--- config.mk ---
export PLATFORM = asap7
export DESIGN_NAME = hls_ctrl_hs_initiator
export DESIGN_NICKNAME = d
export VERILOG_FILES = /design/src/rtl/hls_ctrl_hs_initiator.sv
export SDC_FILE = /design/constraint.sdc
export NUM_CORES = 1
export LEC_CHECK = 0
export BUFFER_PORTS_ARGS = -buffer_cell BUFx3_ASAP7_75t_R
export CORE_MARGIN = 0.5
export CORE_UTILIZATION = 50
export CORNER = BC
export DETAILED_ROUTE_END_ITERATION = 16
export PLACE_DENSITY = 0.8
export SYNTH_ARGS = -nofsm -noshare
export SYNTH_HDL_FRONTEND = slang
export SYNTH_SLANG_ARGS = --single-unit
--- constraint.sdc ---
# times in ps, capacitances in fF
create_clock -name ap_clk -period 210 [get_ports ap_clk]
set_input_delay 10.5 -clock ap_clk [delete_from_list [all_inputs] [get_ports ap_clk]]
set_output_delay 10.5 -clock ap_clk [all_outputs]
set_load 3 [all_outputs]
--- src/rtl/hls_ctrl_hs_initiator.sv ---
// Purpose: ap_ctrl_hs initiator. It starts an HLS core, captures ap_return on ap_done, measures latency and flags a mismatch or a timeout.
// Latency: core_start rises 1 cycle after cmd accept. res_valid rises 1 cycle after the done or timeout cycle.
// Backpressure: the result is held in RESP until res_ready. No new command is taken until the cycle after the handshake.
//
// Ports:
//   ap_clk, ap_rst_n                    clock, async active-low reset (release assumed synchronous to ap_clk)
//   cmd_valid/cmd_ready                 host run request; cmd_check/cmd_expected latched on accept
//   core_start/ready/done/idle/return   ap_ctrl_hs signals of the core
//   res_valid/res_ready                 result channel; res_data, res_cycles, res_mismatch, res_timeout
//   busy                                FSM is not IDLE
module hls_ctrl_hs_initiator #(
    parameter int DATA_W  = 32,
    parameter int CYC_W   = 16,
    parameter int TIMEOUT = 4096
) (
    input  logic              ap_clk,
    input  logic              ap_rst_n,
    input  logic              cmd_valid,
    output logic              cmd_ready,
    input  logic              cmd_check,
    input  logic [DATA_W-1:0] cmd_expected,
    output logic              core_start,
    input  logic              core_ready,
    input  logic              core_done,
    input  logic              core_idle,
    input  logic [DATA_W-1:0] core_return,
    output logic              res_valid,
    input  logic              res_ready,
    output logic [DATA_W-1:0] res_data,
    output logic [CYC_W-1:0]  res_cycles,
    output logic              res_mismatch,
    output logic              res_timeout,
    output logic              busy
);

    typedef enum logic [1:0] {
        S_IDLE,
        S_START,
        S_WAIT_DONE,
        S_RESP
    } state_t;

    // A TIMEOUT the counter can never reach (beyond saturation) behaves as disabled.
    localparam bit               TO_EN  = (TIMEOUT > 0) &&
                                          (longint'(TIMEOUT) <= ((longint'(1) << CYC_W) - 1));
    localparam logic [CYC_W-1:0] TO_CNT = CYC_W'(TIMEOUT);

    state_t              r_state;
    logic                r_chk;
    logic [DATA_W-1:0]   r_exp;
    logic [CYC_W-1:0]    r_cnt;
    logic                r_core_start;
    logic                r_res_valid;
    logic                r_busy;
    logic [DATA_W-1:0]   r_res_data;
    logic [CYC_W-1:0]    r_res_cycles;
    logic                r_mismatch;
    logic                r_timeout;

    logic                w_accept;
    logic                w_running;
    logic                w_capture;
    logic                w_abort;
    logic [CYC_W-1:0]    w_cnt_inc;

    assign cmd_ready = (r_state == S_IDLE) & core_idle;
    assign w_accept  = cmd_valid & cmd_ready;
    assign w_running = (r_state == S_START) | (r_state == S_WAIT_DONE);

    // A done seen while still in START implies that the core consumed the start
    // (the ready+done case in the same cycle). That is why done alone triggers capture in both run states.
    assign w_capture = w_running & core_done;
    // When done arrives in the timeout cycle, done wins.
    assign w_abort   = w_running & TO_EN & (r_cnt == TO_CNT) & ~core_done;
    assign w_cnt_inc = (&r_cnt) ? r_cnt : r_cnt + CYC_W'(1);

    always_ff @(posedge ap_clk or negedge ap_rst_n) begin
        if (!ap_rst_n) begin
            r_state      <= S_IDLE;
            r_chk        <= 1'b0;
            r_exp        <= '0;
            r_cnt        <= '0;
            r_core_start <= 1'b0;
            r_res_valid  <= 1'b0;
            r_busy       <= 1'b0;
            r_res_data   <= '0;
            r_res_cycles <= '0;
            r_mismatch   <= 1'b0;
            r_timeout    <= 1'b0;
        end else begin
            case (r_state)
                S_IDLE: begin
                    if (w_accept) begin
                        r_chk        <= cmd_check;
                        r_exp        <= cmd_expected;
                        r_cnt        <= CYC_W'(1);
                        r_core_start <= 1'b1;
                        r_busy       <= 1'b1;
                        r_state      <= S_START;
                    end
                end
                S_START, S_WAIT_DONE: begin
                    if (w_capture || w_abort) begin
                        // The counter already holds the inclusive latency of this cycle.
                        r_res_data   <= w_capture ? core_return : '0;
                        r_res_cycles <= r_cnt;
                        r_mismatch   <= w_capture & r_chk & (core_return != r_exp);
                        r_timeout    <= w_abort;
                        r_res_valid  <= 1'b1;
                        r_core_start <= 1'b0;
                        r_state      <= S_RESP;
                    end else begin
                        r_cnt <= w_cnt_inc;
                        // ap_start is held until the core acknowledges with ap_ready.
                        if (r_state == S_START && core_ready) begin
                            r_core_start <= 1'b0;
                            r_state      <= S_WAIT_DONE;
                        end
                    end
                end
                S_RESP: begin
                    // Core pulses are ignored here, so the held result cannot be overwritten.
                    if (res_ready) begin
                        r_res_valid <= 1'b0;
                        r_busy      <= 1'b0;
                        r_state     <= S_IDLE;
                    end
                end
                default: r_state <= S_IDLE;
            endcase
        end
    end

    assign core_start   = r_core_start;
    assign res_valid    = r_res_valid;
    assign res_data     = r_res_data;
    assign res_cycles   = r_res_cycles;
    assign res_mismatch = r_mismatch;
    assign res_timeout  = r_timeout;
    assign busy         = r_busy;

endmodule

==> results.md <==
### GRT
* **final global-route overflow total** 0
* **Tot GR Track Use** 13.4%
* **largest net degree at the start of global routing** 70
* **wire length of the first global-routing pass** 2990 um
* **number of global-route vias before repair** 6278

### Clock network
* **total number of H-tree levels** 3
* **cts bufs inserted** 9
* **cell chosen for the clock root** BUFx4_ASAP7_75t_R
* **Clock Path Buffers** 2
* **clock-pin slew reported for the worst setup and hold paths after clock tree synthesis** 27 ps
* **clock latency on the worst-skew pair** 50 ps
* **clock net sink count** 104
* **TritonCTS clock tree** done

### STA
* **Max Slew Vio Count** 0
* **final count of negative-setup-slack endpoints** 14
* **hold slack final** -1.12 ps
* **shortest period the worst path allows** 216 ps
* **Worst-Margin Slew** 118 ps
* **worst clock skew** 3.20 ps
* **unrepaired setup endpoints after global routing** true
* **final hold vios** 2
* **Final Cycle Share** 103%
* **peak clock frequency supported by timing** 4.62 GHz
* **final setup margin** -6.42 ps
* **Total Negative Setup Slacks** -36.6 ps
* **headroom to the max-slew limit** 63.0%

### Yosys
* **number of warnings printed during yosys synthesis** 1
* **synthesized area per cell** 0.155 um2
* **Post-Syn Area** 75.0 um2
* **number of storage elements in the synthesis netlist** 104
* **count of distinct cell types in the synthesized netlist** 36
* **top post-synthesis cells by area** DFFASRHQNx1_ASAP7_75t_R (53%), AO32x1_ASAP7_75t_R (5.3%), AO21x1_ASAP7_75t_R (5.3%), NOR2x1_ASAP7_75t_R (5.1%), XNOR2x2_ASAP7_75t_R (4.5%)
* **post-synth top area share** 52.6%
* **post-synthesis instance total** 484
* **dominant register cell in the synthesized netlist** DFFASRHQNx1_ASAP7_75t_R
* **most numerous cell types in the synthesized netlist** DFFASRHQNx1_ASAP7_75t_R (104), INVx1_ASAP7_75t_R (76), AO21x1_ASAP7_75t_R (45)
* **top-count cell post-synth** DFFASRHQNx1_ASAP7_75t_R
* **library cell occupying the most area in the post-synthesis netlist** DFFASRHQNx1_ASAP7_75t_R
* **sequential element share of the synthesized area** 52.6%
* **async set-reset flop share out of synthesis** 100%

### Floorplanning
* **io pins** 126
* **CORE AREA** 148 um2
* **die area** 175 um2
* **number of rows in the core area** 45
* **height of the die** 13.2 um
* **x dimension of the die** 13.2 um
* **starting density of the core** 50.6%

### Route
* **number of vias per cell** 6.84
* **number of DRC violations after detailed-routing iteration 0** 176
* **M4 routed WL** 308 um
* **DRT antenna net count** 0
* **drc violations** 0
* **first-pass detailed-route iteration total** 4
* **total detailed-routing wirelength** 2100 um
* **average wire per standard cell** 2.05 um
* **detailed-route via count** 7016
* **M3 wire len** 1100 um
* **total routed wire length on the M2 layer** 585 um

### Cells and area
* **count of fill cells added during filler insertion** 556
* **synth-to-layout area growth** 48.4%
* **ratio of cells with drive above 1 in the final layout** 48.0%
* **Final Non-Filler Cells** 1025
* **diodes inserted** 0
* **net count of the finished layout** 1002
* **Final Instance Area** 111 um2

### Flow run
* **MaxCap Viol Count** 0

### Place
* **Port-buffer cells** 125
* **global placement routability congestion** 0.562
* **number of cells after detailed placement** 799
* **worst slack, placed** 6.41 ps
* **detailed placement HPWL** 1200 um
* **instance area at placement** 93.6 um2

### Power
* **Sw Ratio** 38.2%
* **worst IR drop on VDD** 11.0 mV
* **Sequential Power Share** 32.5%
* **combinational fraction of design power** 57.2%
* **switching pwr** 1.70 mW
* **Clock power frac** 10.4%
* **Leakage** 54.6 nW
* **Total Power Consumption** 4.45 mW
* **internal power of the cells** 2.75 mW
* **power density over the cells** 40000 nW/um2

### Run status
* **status** finished, violations left
* **failing checks** hold timing, setup timing

### Min path
* **path type of the worst min-delay path** in2async

### Worst setup path
* **required arrival time at the worst endpoint** 258 ps
* **Critical Path Slowest Stage Cell** DFFASRHQNx1_ASAP7_75t_R
* **Worst setup startpoint** r_state[1]
* **maximum fanout along the worst path** 69
* **type of element launching the critical path** register
* **crit path capture type** register
* **Crit path max-delay family** buffers and inverters
* **path type of the worst setup path** reg2reg
* **worst path buffer plus inverter count** 3
* **Max stage delay on crit path** 50 ps
* **CP cell instances** BUFx3 > AND4x2 > BUFx24 > NOR2x1 > AO21x1 > BUFx2
* **data arrival time at the worst-slack endpoint** 264 ps
* **worst r2r src** r_state[1]

power by group through the flow:
stage               clock, mW  sequential [mW]  combinational [mW]
floorplan                   0             1.43                1.57
global placement            0             1.45                2.05
detailed placement          0             1.45                2.08
CTS                     0.452             1.43                2.37
global route            0.476             1.46                2.62
finish                  0.462             1.44                2.54
cell families after synthesis:
family                    synth area share, %
AOI/OAI and AO/OA                        20.0
xor gates and xnor gates                 4.73
buffers and inverters                    7.60
DFF                                      52.6
other                                  0.0583
and+or+nand+nor                          15.0
stage by stage:
| step | utilization (%) | hold slack [ps] |
|---|---|---|
| after floorplan | - | -6.40 |
| after global placement | 63.1 | 19.0 |
| after detailed placement | 63.1 | 19.2 |
| after CTS | 72.7 | -26.2 |
| after global routing | 75.0 | 2.07 |
| final | 75.0 | -1.12 |
final timing paths:
kind,to,slack [ps],depth (start not counted)
worst max-delay path,r_exp[1],-6,6
worst min-delay path,res_mismatch,-1,5
worst max register to register,r_exp[1],-6,6
worst min register to register,res_cycles[13],49,2
max in group asynchronous,r_state[0],169,5
min in group ap_clk,r_exp[4],3,5
layout make-up:
| type | count | area [um2] | area share [%] |
|---|---|---|---|
| inverter | 76 | 3.32 | 2.99 |
| clock inverter | 4 | 0.612 | 0.550 |
| tap | 90 | 2.62 | 2.36 |
| clock buffer | 12 | 1.46 | 1.31 |
| timing repair buffer | 360 | 29.2 | 26.2 |
| tie | 104 | 4.55 | 4.09 |
| multi-input combinational | 275 | 30.1 | 27.0 |
| sequential | 104 | 39.4 | 35.4 |
sequential cells by signal, summed over array words and instances, names as in the netlist:
signal        flops
r_exp            32
r_cnt            16
res_cycles       16
r_chk             1
res_timeout       1
res_valid         1
res_mismatch      1
core_start        1
res_data         32
r_state           2
busy              1
tightest hold or removal path, delay by kind of cell:
family                 cells  cell delay [ps]
buffers and inverters      5               65
cell usage in the layout, fill, tap and decap left out, drive strengths merged:
master     synthesis  layout
BUF               28     372
AO21              46      46
AO31               1       1
AOI21              2       2
OAI21              3       3
XNOR2             21      21
OR3                6       6
INV               76      79
AND5               3       3
NOR3               2       2
XOR2               1       1
OAI22              5       5
OA22               2       2
AO32              34      34
AO221             12      12
NOR2              44      44
AO211              1       1
AOI211             1       1
OA21              18      18
AND2               8       8
OR4               16      16
AO22               5       5
AOI22              1       1
AND3              10      10
AND4               8       8
OR2                6       6
DFFASRHQN        104     104
CKINVDC            0       1
TIEHI              1     104
OA211              2       2
NAND2             17      17
layer usage:
metal	vias to the layer above	part of all wire, %	GRT usage [%]
M7	-	0	0
M6	0	0	0
M5	0	4.9	4.59
M4	122	15	3.86
M3	785	52	28.6
M2	3655	28	28.4
M1	2454	-	-
repair_timing:
item | 4_1_cts | 5_1_grt
setup buffers | 0 | 4
hold buffers | 166 | 40
resized for setup | 0 | 4
setup endpoints to repair | 0 | 34
endpoints found under the hold margin | 99 | 25
Note: power is estimated with default switching activity, not from simulation.
